**src/rtl/instr_fetch_ctrl.sv**
```systemverilog
`default_nettype none
// ============================================================================
// Module      : instr_fetch_ctrl
// Description : Drives the PC and ROM address. Fetched words go into a small
//               FIFO that feeds decode over valid/ready. Handles redirects,
//               halt and back-pressure.
//               Optional macro FETCH_HALT_ON_ILLEGAL_EN stops fetch on the
//               unmapped-ROM word.
// Revision    : 1.0 - initial release
// ============================================================================
module instr_fetch_ctrl #(
   parameter logic [31:0] RESET_PC   = 32'h0000_0000,
   parameter int          FIFO_DEPTH = 2
) (
   input  logic                          clk,
   input  logic                          rst,
   input  logic                          en_i,
   output logic [31:0]                   addr_o,
   input  logic [31:0]                   instr_i,
   output logic [31:0]                   instr_o,
   output logic [31:0]                   pc_o,
   output logic                          valid_o,
   input  logic                          ready_i,
   input  logic                          redirect_i,
   input  logic [31:0]                   redirect_pc_i,
   input  logic                          halt_i,
   output logic                          halt_o,
   output logic                          misalign_o,
   output logic [$clog2(FIFO_DEPTH):0]   level_o
);

   localparam int AW = $clog2(FIFO_DEPTH);
   localparam logic [AW-1:0] c_ptr_one = AW'(1);
   localparam logic [AW:0]   c_cnt_one = (AW+1)'(1);
   localparam logic [AW:0]   c_full    = (AW+1)'(FIFO_DEPTH);

   typedef enum logic [0:0] {
      S_RUN  = 1'b0,
      S_HALT = 1'b1
   } state_t;

   state_t         r_state;
   logic [31:0]    r_pc;
   logic [31:0]    r_mem_instr [FIFO_DEPTH];
   logic [31:0]    r_mem_pc    [FIFO_DEPTH];
   logic [AW-1:0]  r_wr_ptr;
   logic [AW-1:0]  r_rd_ptr;
   logic [AW:0]    r_count;
   logic           r_misalign;

   logic           w_full;
   logic           w_pop;
   logic           w_fetch;
   logic           w_illegal;
   logic           w_push;

   assign w_full  = (r_count == c_full);
   assign w_pop   = valid_o & ready_i;
   // A full FIFO still accepts a word when the head leaves in the same cycle.
   assign w_fetch = (r_state == S_RUN) & en_i & ~redirect_i & ~halt_i & (~w_full | w_pop);

`ifdef FETCH_HALT_ON_ILLEGAL_EN
   localparam logic [31:0] c_illegal = 32'hAAAA_AAAA;
   assign w_illegal = w_fetch & (instr_i == c_illegal);
`else
   assign w_illegal = 1'b0;
`endif

   assign w_push = w_fetch & ~w_illegal;

   always_ff @(posedge clk or posedge rst) begin
      if (rst) begin
         r_state    <= S_RUN;
         r_pc       <= RESET_PC;
         r_wr_ptr   <= '0;
         r_rd_ptr   <= '0;
         r_count    <= '0;
         r_misalign <= 1'b0;
      end else begin
         r_misalign <= redirect_i & (|redirect_pc_i[1:0]);
         if (redirect_i) begin
            // A same-cycle pop is absorbed by the flush.
            r_state  <= S_RUN;
            r_pc     <= {redirect_pc_i[31:2], 2'b00};
            r_wr_ptr <= '0;
            r_rd_ptr <= '0;
            r_count  <= '0;
         end else begin
            if (w_push) begin
               r_wr_ptr <= r_wr_ptr + c_ptr_one;
               r_pc     <= r_pc + 32'd4;
            end
            if (w_pop) begin
               r_rd_ptr <= r_rd_ptr + c_ptr_one;
            end
            case ({w_push, w_pop})
               2'b10:   r_count <= r_count + c_cnt_one;
               2'b01:   r_count <= r_count - c_cnt_one;
               default: r_count <= r_count;
            endcase
            if ((r_state == S_RUN) && (halt_i || w_illegal)) begin
               r_state <= S_HALT;
            end
         end
      end
   end

   always_ff @(posedge clk) begin
      if (w_push) begin
         r_mem_instr[r_wr_ptr] <= instr_i;
         r_mem_pc[r_wr_ptr]    <= r_pc;
      end
   end

   assign addr_o     = r_pc;
   assign valid_o    = (r_count != '0);
   assign instr_o    = valid_o ? r_mem_instr[r_rd_ptr] : 32'h0;
   assign pc_o       = valid_o ? r_mem_pc[r_rd_ptr] : 32'h0;
   assign halt_o     = (r_state == S_HALT);
   assign misalign_o = r_misalign;
   assign level_o    = r_count;

endmodule
`default_nettype wire

```
**config.mk**
```make
export PLATFORM = ihp-sg13g2
export DESIGN_NAME = instr_fetch_ctrl
export DESIGN_NICKNAME = d
export VERILOG_FILES = /design/src/rtl/instr_fetch_ctrl.sv
export SDC_FILE = /design/constraint.sdc
export NUM_CORES = 1
export LEC_CHECK = 0
export BUFFER_PORTS_ARGS = -buffer_cell sg13g2_buf_1
export CORE_ASPECT_RATIO = 0.6
export CORE_UTILIZATION = 50
export DETAILED_ROUTE_END_ITERATION = 6
export PLACE_DENSITY = 0.74
export SKIP_LAST_GASP = 1
export SLEW_MARGIN = 5
export SYNTH_ARGS = -nofsm -noshare
export SYNTH_HDL_FRONTEND = slang
export SYNTH_SLANG_ARGS = --single-unit
export TNS_END_PERCENT = 100
```
**constraint.sdc**
```tcl
create_clock -name clk -period 1.5 [get_ports clk]
set_input_delay 0.075 -clock clk [delete_from_list [all_inputs] [get_ports clk]]
set_output_delay 0.075 -clock clk [all_outputs]
set_load 0.01 [all_outputs]
```
Word-level counts from Yosys, hierarchy flattened. Memory sizes are Yosys's and may differ from the RTL's. Index checks and enable logic that the tools add are counted.

Bits in writable memories: 128. Word-level logic and storage cells: 48. Memories: 2. Bits in registers: 38. Input bits: 70. Output and inout port bits: 101.

Memory list: r_mem_instr (words 2, width 32, read ports 1, clocked after Yosys merged registers in 0, wr ports 1, line 44) `logic [31:0] r_mem_instr [FIFO_DEPTH];`; r_mem_pc (words 2, width 32, read ports 1, clocked after Yosys merged registers in 0, wr ports 1, line 45) `logic [31:0] r_mem_pc [FIFO_DEPTH];`.

Bitwise gates (word level): 11. Reduce and logical (&&, ||, !) cells: 7. Equal/unequal tests: 3. Add/sub/neg operators: 5. Mux-type cells: 14.

Operator list (number): $mux 32 (4); $add 32x3->32 const B (1); $mux 1 (8); $reduce_bool 2->1 (4); $and 1x1->1 (6); $eq 2x2->1 const B (2); $not 1->1 (4); $pmux 2 s2 (1); $reduce_bool 3->1 (1); $add 1x1->1 const B (2); $add 2x1->2 const B (1); $eq 2x1->1 const B (1); $mux 2 (1); $reduce_or 2->1 (1); $sub 2x1->2 const B (1); $logic_and 1x1->1 (1); $or 1x1->1 (1).

Longest topological paths before layout. Gate-level depths: netlist of the first run.

Word-level depth: 8. Mapped depth: 8. Depth with buffers taken out: 5.

Worst setup path after synthesis of the first run. No wires, ideal clock.

Path kind: reg2reg. From: reg r_pc[2] (netlist: addr_o[2]). To: reg r_pc[31] (netlist: addr_o[31]). Cell stages (with the launch flop): 9. Buffers on the path: 3. Setup slack: 117 ps. Setup time: 127 ps. Required time: 1373 ps. Arrival: 1256 ps. Clock period less this slack: 1383 ps. Cell sequence: dfrbpq_1 -> buf_8 -> and4_2 -> nand4_1 -> buf_4 -> buf_4 -> nor4_2 -> mux2_1 -> nand3b_1.

Cells in the longest elaborated chain, start to end: 3.

Ends and longest elaborated chain: start: declaration (line 43) `logic [31:0] r_pc;`; start signal: assignment (line 84) `r_pc <= {redirect_pc_i[31:2], 2'b00};`; start signal: assignment (line 91) `r_pc <= r_pc + 32'd4;`; $add 32x3->32 (line 91); $mux 32 (line 89) `if (w_push) begin`; $mux 32 (line 81) `if (redirect_i) begin`.

No other way between the ends. The select of a mux whose other input is x is not followed. A chain may end at the register's enable or synchronous reset.

Worst setup path in the final report of the first run. Same ends and word-level chain as after synthesis.

==> flow_summary.yaml, run 1 <==
status:
  status: "finished, violations left"
  violations: "max-fanout violations"
die:
  die_width_um: 254
  pin_count: 171
  start_util_pct: 51.2
  dieArea_um2: 42200
  rows: 34
  nWellTaps: 0
  core_area_um2: 28100
  die_h_um: 166
setup_path:
  crit_required_ps: 1730
  reg2regPathDepth: 7
  cp-end-kind: "flop"
  path_max_fanout: 6
  r2r_setup_slack_ps: 80
  path_class: "reg -> reg"
  arrival_ps: 1650
  start_kind: "flop"
  cp-endpoint: "addr_o[31]"
  r2r-end: "addr_o[31]"
  critPathLaunch: "addr_o[2]"
  crit-reg2reg-launch: "addr_o[2]"
sta:
  post-route-min-period_ps: 1420
  drv_fanout: 1
  finalHoldViolations: 0
  setup_viol: 0
  finalCritPeriodShare_pct: 94.6
  relSlewSlack_pct: 88.9
  drv_slew: 0
  whs_ps: 89.9
  tightestPinTransition_ps: 278
  layout_setup_ws_ps: 80.7
  fmax_ghz: 0.705
  fin_setup_tns_ps: 0
  fin_skew_ps: 5.99
detailed_routing:
  dr_wl_metal4_um: 603
  highest_layer: "Metal5"
  wl_metal2_um: 16400
  drt_iter0_markers: 270
  wl_metal3_um: 14200
  via_count: 6614
  via_per_inst: 5.45
  wire_per_inst_um: 25.7
  wirelength_um: 31200
  ant_nets: 0
  firstDrtPassIters: 4
  remaining_drc_errors: 0
power_and_ir_drop:
  switching_power_mw: 2.24
  p_int_mw: 10.6
  ir_drop_mv: 8.73
  clkPwrFrac_pct: 35.6
  power_density_nw_per_um2: 658
  power_frac_comb_pct: 9.5
  p_leak_nw: 676
  p_seq_share_pct: 54.9
  swShare_pct: 17.4
synth:
  yosys_warnings: 1
  yosys.cell_types.count: 34
  synth-seq-cells: 160
  syn-cell-area_um2: 14400
  ys_seq_area_share_pct: 54.6
  synthCells: 756
  syn-mean-instance-area_um2: 19.0
clock_network:
  cts_buffers: 49
  clk_pin_slew_ps: 30
  cts_tree: "built"
  cts-root-buf: "buf_8"
  clkLatencyLatePin_ps: 370
  cts-htree-levels: 5
  cts_max_path_buffers: 3
  clock_sinks: 160
layout:
  area_delta_synth_final_pct: 35.7
  fillerInstances: 1292
  drive_above_1_share_pct: 6.84
  mostFrequentLayoutCells: "buf_1 (259), dfrbpq_1 (159), mux2_1 (126), tiehi (124), nand2_1 (79)"
  nets: 1286
  n_antenna_cell: 0
  utilization_pct: 69.5
  final_common_cell: "buf_1"
global_route:
  grt_max_degree: 17
  overflow: 0
  antenna_found_initial: 0
  grt_util_all_layers_pct: 9.70
  grt_pass1_wl_um: 48100
  grt_pass1_vias: 7029
place:
  detailed_place_hpwl_um: 23900
  place.gp.congestion: 0.492
  port_buffers: 166
  post-place-ws_ps: 75.7
job:
  max_cap_viol_count: 0
hold_path:
  hold_class: "in -> reg"
-- state kept, by name, summed over array words and instances, names as in the netlist --
register     flops
addr_o          30
halt_o           1
level_o          2
misalign_o       1
r_mem_instr     64
r_mem_pc        60
r_rd_ptr         1
r_wr_ptr         1
-- worst max-delay path: stages, from the launching register on --
cell and delay, ps:
dfrbpq_1 180, and4_2 200, nand4_1 140, buf_4 130
buf_1 110, nor4_2 200, mux2_1 210, nand3b_1 110
-- cells by family after synthesis --
family | share of synthesized area (%)
buf+inv | 4.64
flops | 54.6
simple gates | 16.4
compound gates | 7.86
xor+xnor | 0.505
mux | 15.9
other cells | 0.101
-- Yosys cell counts, drive strengths merged --
library cell	number	share of area [%]
dfrbpq	160	55
or3	4	0.35
and4	5	0.52
mux2	126	16
tiehi	1	0.051
xor2	1	0.10
nor2b	6	0.38
nand4	9	0.68
and2	5	0.32
nand2	79	4.0
tielo	1	0.051
nor3	13	0.92
or2	2	0.13
a21o	4	0.35
nand2b	69	4.4
and3	4	0.35
nand3b	9	0.80
xnor2	4	0.40
nand3	20	1.3
nor4	8	0.99
a22oi	19	1.4
inv	21	0.80
o21ai	19	1.2
or4	3	0.30
buf	67	3.8
a221oi	2	0.20
nor2	21	1.1
a21oi	74	4.7
-- how the worst min path moves through the flow --
stage                                 start          to  slack (ps)  cells after the start
after floorplan           redirect_pc_i[28]  addr_o[28]         190                      2
after global placement     redirect_pc_i[1]  misalign_o         260                      3
after detailed placement   redirect_pc_i[1]  misalign_o         270                      3
after CTS                        redirect_i    r_wr_ptr          50                      3
after global routing             redirect_i    r_wr_ptr          90                      3
final                            redirect_i    r_wr_ptr          90                      3
-- per-layer routing --
metal | up-vias | global-route usage (%)
Metal1 | 3518 | -
Metal2 | 2973 | 23.2
Metal3 | 121 | 16.2
Metal4 | 2 | 0.0824
Metal5 | - | 0
-- power by group through the flow --
stage               Sequential, mW  Combinational [mW]  Clock (mW)
floorplan                     7.00               0.773           0
global placement              7.07                1.06           0
detailed placement            7.09                1.09           0
CTS                           7.05                1.21        4.63
global route                  7.11                1.35        4.82
finish                        7.05                1.22        4.57
-- through the flow --
stage / instances / area [µm²] / total power [mW]
after floorplan: 882 / 15300 / 7.78
after global placement: 1093 / 16900 / 8.13
after detailed placement: 1093 / 16900 / 8.18
after CTS: 1208 / 19400 / 12.9
after global routing: 1214 / 19500 / 13.3
final: 1214 / 19500 / 12.8
-- repair_timing --
action | in CTS | in global routing
hold buffers | 66 | 0
endpoints found under the hold margin | 97 | 0
setup endpoints to repair | 0 | 60
setup buffers | 0 | 6
gates resized for setup | 0 | 5
-- area by class of cell --
type / count / area, µm² / share of cell area, %
sequential: 160 / 7840 / 40.2
inverter: 21 / 114 / 0.586
tie: 128 / 929 / 4.76
timing repair buffer: 350 / 3260 / 16.7
multi-input combinational: 506 / 5850 / 30.0
clock buffer: 49 / 1500 / 7.71
Note: power is estimated with default switching activity, not from simulation.
==> inputs of run 2 (changes only) <==
--- a/config.mk
+++ b/config.mk
@@ -7,9 +7,9 @@
 export LEC_CHECK = 0
 export BUFFER_PORTS_ARGS = -buffer_cell sg13g2_buf_1
 export CORE_ASPECT_RATIO = 0.6
-export CORE_UTILIZATION = 50
+export CORE_UTILIZATION = 56
 export DETAILED_ROUTE_END_ITERATION = 6
-export PLACE_DENSITY = 0.74
+export PLACE_DENSITY = 0.82
 export SKIP_LAST_GASP = 1
 export SLEW_MARGIN = 5
 export SYNTH_ARGS = -nofsm -noshare
==> run 2 against run 1 <==
Against the previous run:
- the flow still finishes with violations (max-fanout violations)
- clock power about the same
- cell count is essentially flat
- utilization is 8.5 points higher
- routed wire length grew 3.5%
- highest routed layer is now Metal4
==> flow_summary.yaml, run 2 (synthesis results as in run 1) <==
sta:
  fin_skew_ps: 6.77
  fmax_ghz: 0.702
  tightestPinTransition_ps: 254
  post-route-min-period_ps: 1420
  relSlewSlack_pct: 89.9
  setup_viol: 0
  finalCritPeriodShare_pct: 94.9
  finalHoldViolations: 0
  fin_setup_tns_ps: 0
  drv_slew: 0
  drv_fanout: 1
setup_path:
  slowest_stage: "nor4_2"
  critPathMaxStageDelay_ps: 260
  crit_required_ps: 1740
  crit_top_cell: "buf_1"
  arrival_ps: 1660
  path_class: "reg -> reg"
  path_cells: "and4_2, nand4_1, buf_4, buf_1, nor4_2, buf_1, nand3b_1, nand3_1"
  start_kind: "flop"
  path_max_fanout: 8
  cp-end-kind: "flop"
power_and_ir_drop:
  ir_drop_mv: 8.58
  power_mw: 12.9
  power_density_nw_per_um2: 662
  p_leak_nw: 503
layout:
  final_common_cell: "buf_1"
  nets: 1285
  mostFrequentLayoutCells: "buf_1 (261), dfrbpq_1 (159), mux2_1 (126), tiehi (124), nand2_1 (79)"
  regMostFlops: "r_mem_instr"
  largest_reg_flops: 64
  area_delta_synth_final_pct: 35.5
  drive_above_1_share_pct: 7.01
  n_antenna_cell: 0
  fillerInstances: 951
die:
  die_width_um: 242
  die_h_um: 159
  rows: 32
  nWellTaps: 0
  start_util_pct: 57.5
  pin_count: 171
  dieArea_um2: 38500
  core_area_um2: 25000
global_route:
  grt_pass1_vias: 7097
  grt_max_degree: 17
  grt_util_all_layers_pct: 11.1
  overflow: 0
  grt_pass1_wl_um: 49900
  antenna_found_initial: 0
clock_network:
  clk_pin_slew_ps: 30
  clock_sinks: 160
  clkLatencyLatePin_ps: 360
  cts-htree-levels: 5
  cts_buffers: 49
  cts_max_path_buffers: 3
  cts-root-buf: "buf_8"
  cts_tree: "built"
detailed_routing:
  remaining_drc_errors: 0
  wl_metal2_um: 16700
  drt_iter0_markers: 460
  wl_metal3_um: 14100
  via_count: 6868
  via_per_inst: 5.66
  wire_per_inst_um: 26.6
  wirelength_um: 32300
  dr_wl_metal4_um: 1420
  ant_nets: 0
  firstDrtPassIters: 5
  highest_layer: "Metal4"
job:
  max_cap_viol_count: 0
hold_path:
  hold_class: "in -> reg"
status:
  status: "finished, violations left"
  violations: "max-fanout violations"
place:
  place.gp.congestion: 0.510
  detailed_place_hpwl_um: 23300
  port_buffers: 166
[run 2: power by group]
part / internal (mW) / switching (mW)
registers: 6.75 / 0.305
logic: 0.678 / 0.548
clock network: 3.16 / 1.44
[run 2: critical path: cells and delay by family (launching register included)]
kind,cells,cell delay (ps)
buffers and inverters,3,390
AND/OR/NAND/NOR,5,730
flip-flops,1,180
[run 2: area by class of cell]
| cell class | count | area [µm²] | share of cell area (%) |
|---|---|---|---|
| Multi-Input combinational cell | 506 | 5860 | 30.1 |
| Timing Repair Buffer | 349 | 3220 | 16.5 |
| Sequential cell | 160 | 7840 | 40.3 |
| Tie cell | 128 | 929 | 4.77 |
| Inverter | 21 | 114 | 0.587 |
| Clock buffer | 49 | 1500 | 7.73 |
[run 2: worst paths after layout]
path                                   start              to  slack [ps]  depth (start not counted)
hold / removal             redirect_pc_i[24]      addr_o[24]          40                          4
max in group asynchronous                rst      addr_o[16]         980                          4
setup reg to reg                   addr_o[3]      addr_o[25]          80                          8
hold reg to reg               r_mem_pc[1][8]  r_mem_pc[1][8]         310                          1
min in group asynchronous                rst      addr_o[19]         120                          2
setup / recovery                   addr_o[3]      addr_o[25]          80                          8
[run 2: what timing repair did]
item	in CTS	in global routing
setup buffers	0	6
hold buffers	65	0
hold endpoints to repair	96	0
pin swaps	0	5
resized for setup	4	13
endpoints found under the setup margin	35	87
[run 2: through the flow]
| step | utilization, % | cell area, µm² | setup slack, ps | cells | hold WS, ps |
|---|---|---|---|---|---|
| 3_5_place_dp | 67.3 | 16800 | 43.8 | 1093 | 270 |
| 5_1_grt | 78.0 | 19500 | -4.58 | 1213 | 65.9 |
| 3_3_place_gp | 67.3 | 16800 | 112 | 1093 | 259 |
| 2_1_floorplan | - | 15300 | 117 | 882 | 192 |
| 4_1_cts | 77.6 | 19400 | 1.59 | 1207 | 39.4 |
| 6_report | 78.0 | 19500 | 75.9 | 1213 | 41.5 |
[run 2: layer usage]
metal / global-route usage, % / vias to the layer above
Metal1: - / 3531
Metal2: 27.3 / 3117
Metal3: 17.6 / 220
Metal4: 0.417 / 0
Metal5: 0 / -
==> inputs of run 3 (changes only) <==
--- a/config.mk
+++ b/config.mk
@@ -9,7 +9,7 @@
 export CORE_ASPECT_RATIO = 0.6
 export CORE_UTILIZATION = 56
 export DETAILED_ROUTE_END_ITERATION = 6
-export PLACE_DENSITY = 0.82
+export PLACE_DENSITY = 0.83
 export SKIP_LAST_GASP = 1
 export SLEW_MARGIN = 5
 export SYNTH_ARGS = -nofsm -noshare
==> run 3 against run 2 <==
Against the previous run:
- the flow still finishes with violations (max-fanout violations)
- first-iteration DRC count grew 13%
- power about the same
- register-to-register slack gained 20 ps
- routed wire length rose by 1.4%
- hold slack better by 1.3 ps
- non-clock buffer count fell by 16
- sequential cell count did not move
- clock skew rose by 1.7 ps
- utilization shrank 0.42 points
- sequential power is essentially flat
==> flow_summary.yaml, run 3 (synthesis results as in run 1) <==
status:
  status: "finished, violations left"
  violations: "max-fanout violations"
sta:
  drv_fanout: 1
  finalCritPeriodShare_pct: 93.8
  rsz0062_at_grt: "no"
  whs_ps: 42.8
  fin_skew_ps: 8.46
  layout_setup_ws_ps: 92.9
  tightestPinTransition_ps: 262
  setup_viol: 0
  relSlewSlack_pct: 89.6
  fin_setup_tns_ps: 0
  drv_slew: 0
  fmax_ghz: 0.711
  post-route-min-period_ps: 1410
  finalHoldViolations: 0
detailed_routing:
  via_per_inst: 5.72
  dr_wl_metal4_um: 1350
  remaining_drc_errors: 0
  wirelength_um: 32700
  wl_metal2_um: 17300
  via_count: 6848
  drt_iter0_markers: 518
  firstDrtPassIters: 4
  wire_per_inst_um: 27.4
  ant_nets: 0
  wl_metal3_um: 14100
power_and_ir_drop:
  p_seq_share_pct: 54.9
  p_int_mw: 10.6
  ir_drop_mv: 32.0
  p_leak_nw: 496
  power_density_nw_per_um2: 665
  power_frac_comb_pct: 9.5
  power_mw: 12.9
  swShare_pct: 17.8
  clkPwrFrac_pct: 35.6
  switching_power_mw: 2.29
die:
  start_util_pct: 57.5
  die_h_um: 159
  die_width_um: 242
  core_area_um2: 25000
  nWellTaps: 0
  rows: 32
  dieArea_um2: 38500
  pin_count: 171
place:
  place.gp.congestion: 0.520
  placed_cell_area_um2: 16700
  detailed_place_hpwl_um: 23700
  port_buffers: 166
  post-place-ws_ps: 42.3
setup_path:
  slowest_stage: "nor4_2"
  crit_family: "simple AND/OR/NAND/NOR gates"
  reg2regPathDepth: 7
  path_buf_inv: 2
  arrival_ps: 1660
  path_depth: 7
  crit-reg2reg-launch: "halt_o"
  path_class: "reg -> reg"
  crit_required_ps: 1750
  start_kind: "flop"
  crit_top_cell: "buf_1"
  path_max_fanout: 8
  critPathMaxStageDelay_ps: 250
  critPathLaunch: "halt_o"
  cp-end-kind: "flop"
  path_cells: "nor2_1, nand3b_1, buf_1, buf_1, nor4_2, and3_1, o21ai_1"
global_route:
  grt_pass1_wl_um: 50300
  grt_max_degree: 17
  grt_pass1_vias: 7076
  overflow: 0
  antenna_found_initial: 0
  grt_util_all_layers_pct: 11.2
clock_network:
  cts_tree: "built"
  cts-root-buf: "buf_8"
  clkLatencyLatePin_ps: 370
  clk_pin_slew_ps: 30
  cts_buffers: 49
  cts-htree-levels: 5
  cts_max_path_buffers: 3
  clock_sinks: 160
layout:
  final_common_cell: "buf_1"
  fin_area_um2: 19400
  drive_above_1_share_pct: 7.44
  regMostFlops: "r_mem_instr"
  mostFrequentLayoutCells: "buf_1 (241), dfrbpq_1 (157), mux2_1 (126), tiehi (124), nand2_1 (79)"
  largest_reg_flops: 64
  nets: 1269
  n_antenna_cell: 0
  area_delta_synth_final_pct: 34.8
hold_path:
  hp-start: "redirect_pc_i[24]"
  hold_depth: 4
  hold_class: "in -> reg"
job:
  max_cap_viol_count: 0
[run 3: repair_timing]
action / 4_1_cts / 5_1_grt
setup buffers: 0 / 3
hold buffers: 65 / 0
pin swaps: 0 / 3
resized for setup: 1 / 10
endpoints found under the hold margin: 96 / 0
setup endpoints to repair: 28 / 39
[run 3: per-layer routing]
layer,share of wire (%),vias to the layer above,global-route usage [%]
Metal2,53,3132,28.1
Metal3,43,219,17.4
Metal4,4.1,0,0.428
Metal1,-,3497,-
Metal5,0,-,0
[run 3: worst paths after layout]
| check | endpoint | slack, ps |
|---|---|---|
| max | addr_o[13] | 90 |
| min | addr_o[24] | 40 |
| max reg2reg | addr_o[13] | 90 |
| min reg2reg | r_mem_instr[1][9] | 320 |
| max in group asynchronous | addr_o[13] | 970 |
| min in group asynchronous | r_rd_ptr | 50 |
[run 3: worst reg2reg max path: cells and delay by family (launching register included)]
family,cells,stage delay [ps]
compound gates,1,60
flops,1,180
buf+inv,2,360
simple gates,4,690
[run 3: area by class of cell]
| type | instances | area [µm²] |
|---|---|---|
| repair buffers | 333 | 3120 |
| flip-flops and latches | 160 | 7840 |
| clock buffers | 49 | 1500 |
| fillers | 1021 | 5600 |
| tie cells | 128 | 929 |
| inverters | 21 | 114 |
| multi-input cells | 506 | 5850 |
[run 3: stage by stage]
stage / cells / utilization, %
2_1_floorplan: 882 / -
4_1_cts: 1194 / 77.4
3_3_place_gp: 1080 / 67.1
5_1_grt: 1197 / 77.6
6_report: 1197 / 77.6
3_5_place_dp: 1080 / 67.1
[run 3: power by group through the flow]
stage	clock network [mW]	logic (mW)	registers [mW]
after floorplan	0	0.773	7.00
after global placement	0	1.04	7.07
after detailed placement	0	1.09	7.10
after CTS	4.59	1.21	7.07
after global routing	4.81	1.36	7.13
final	4.58	1.23	7.07
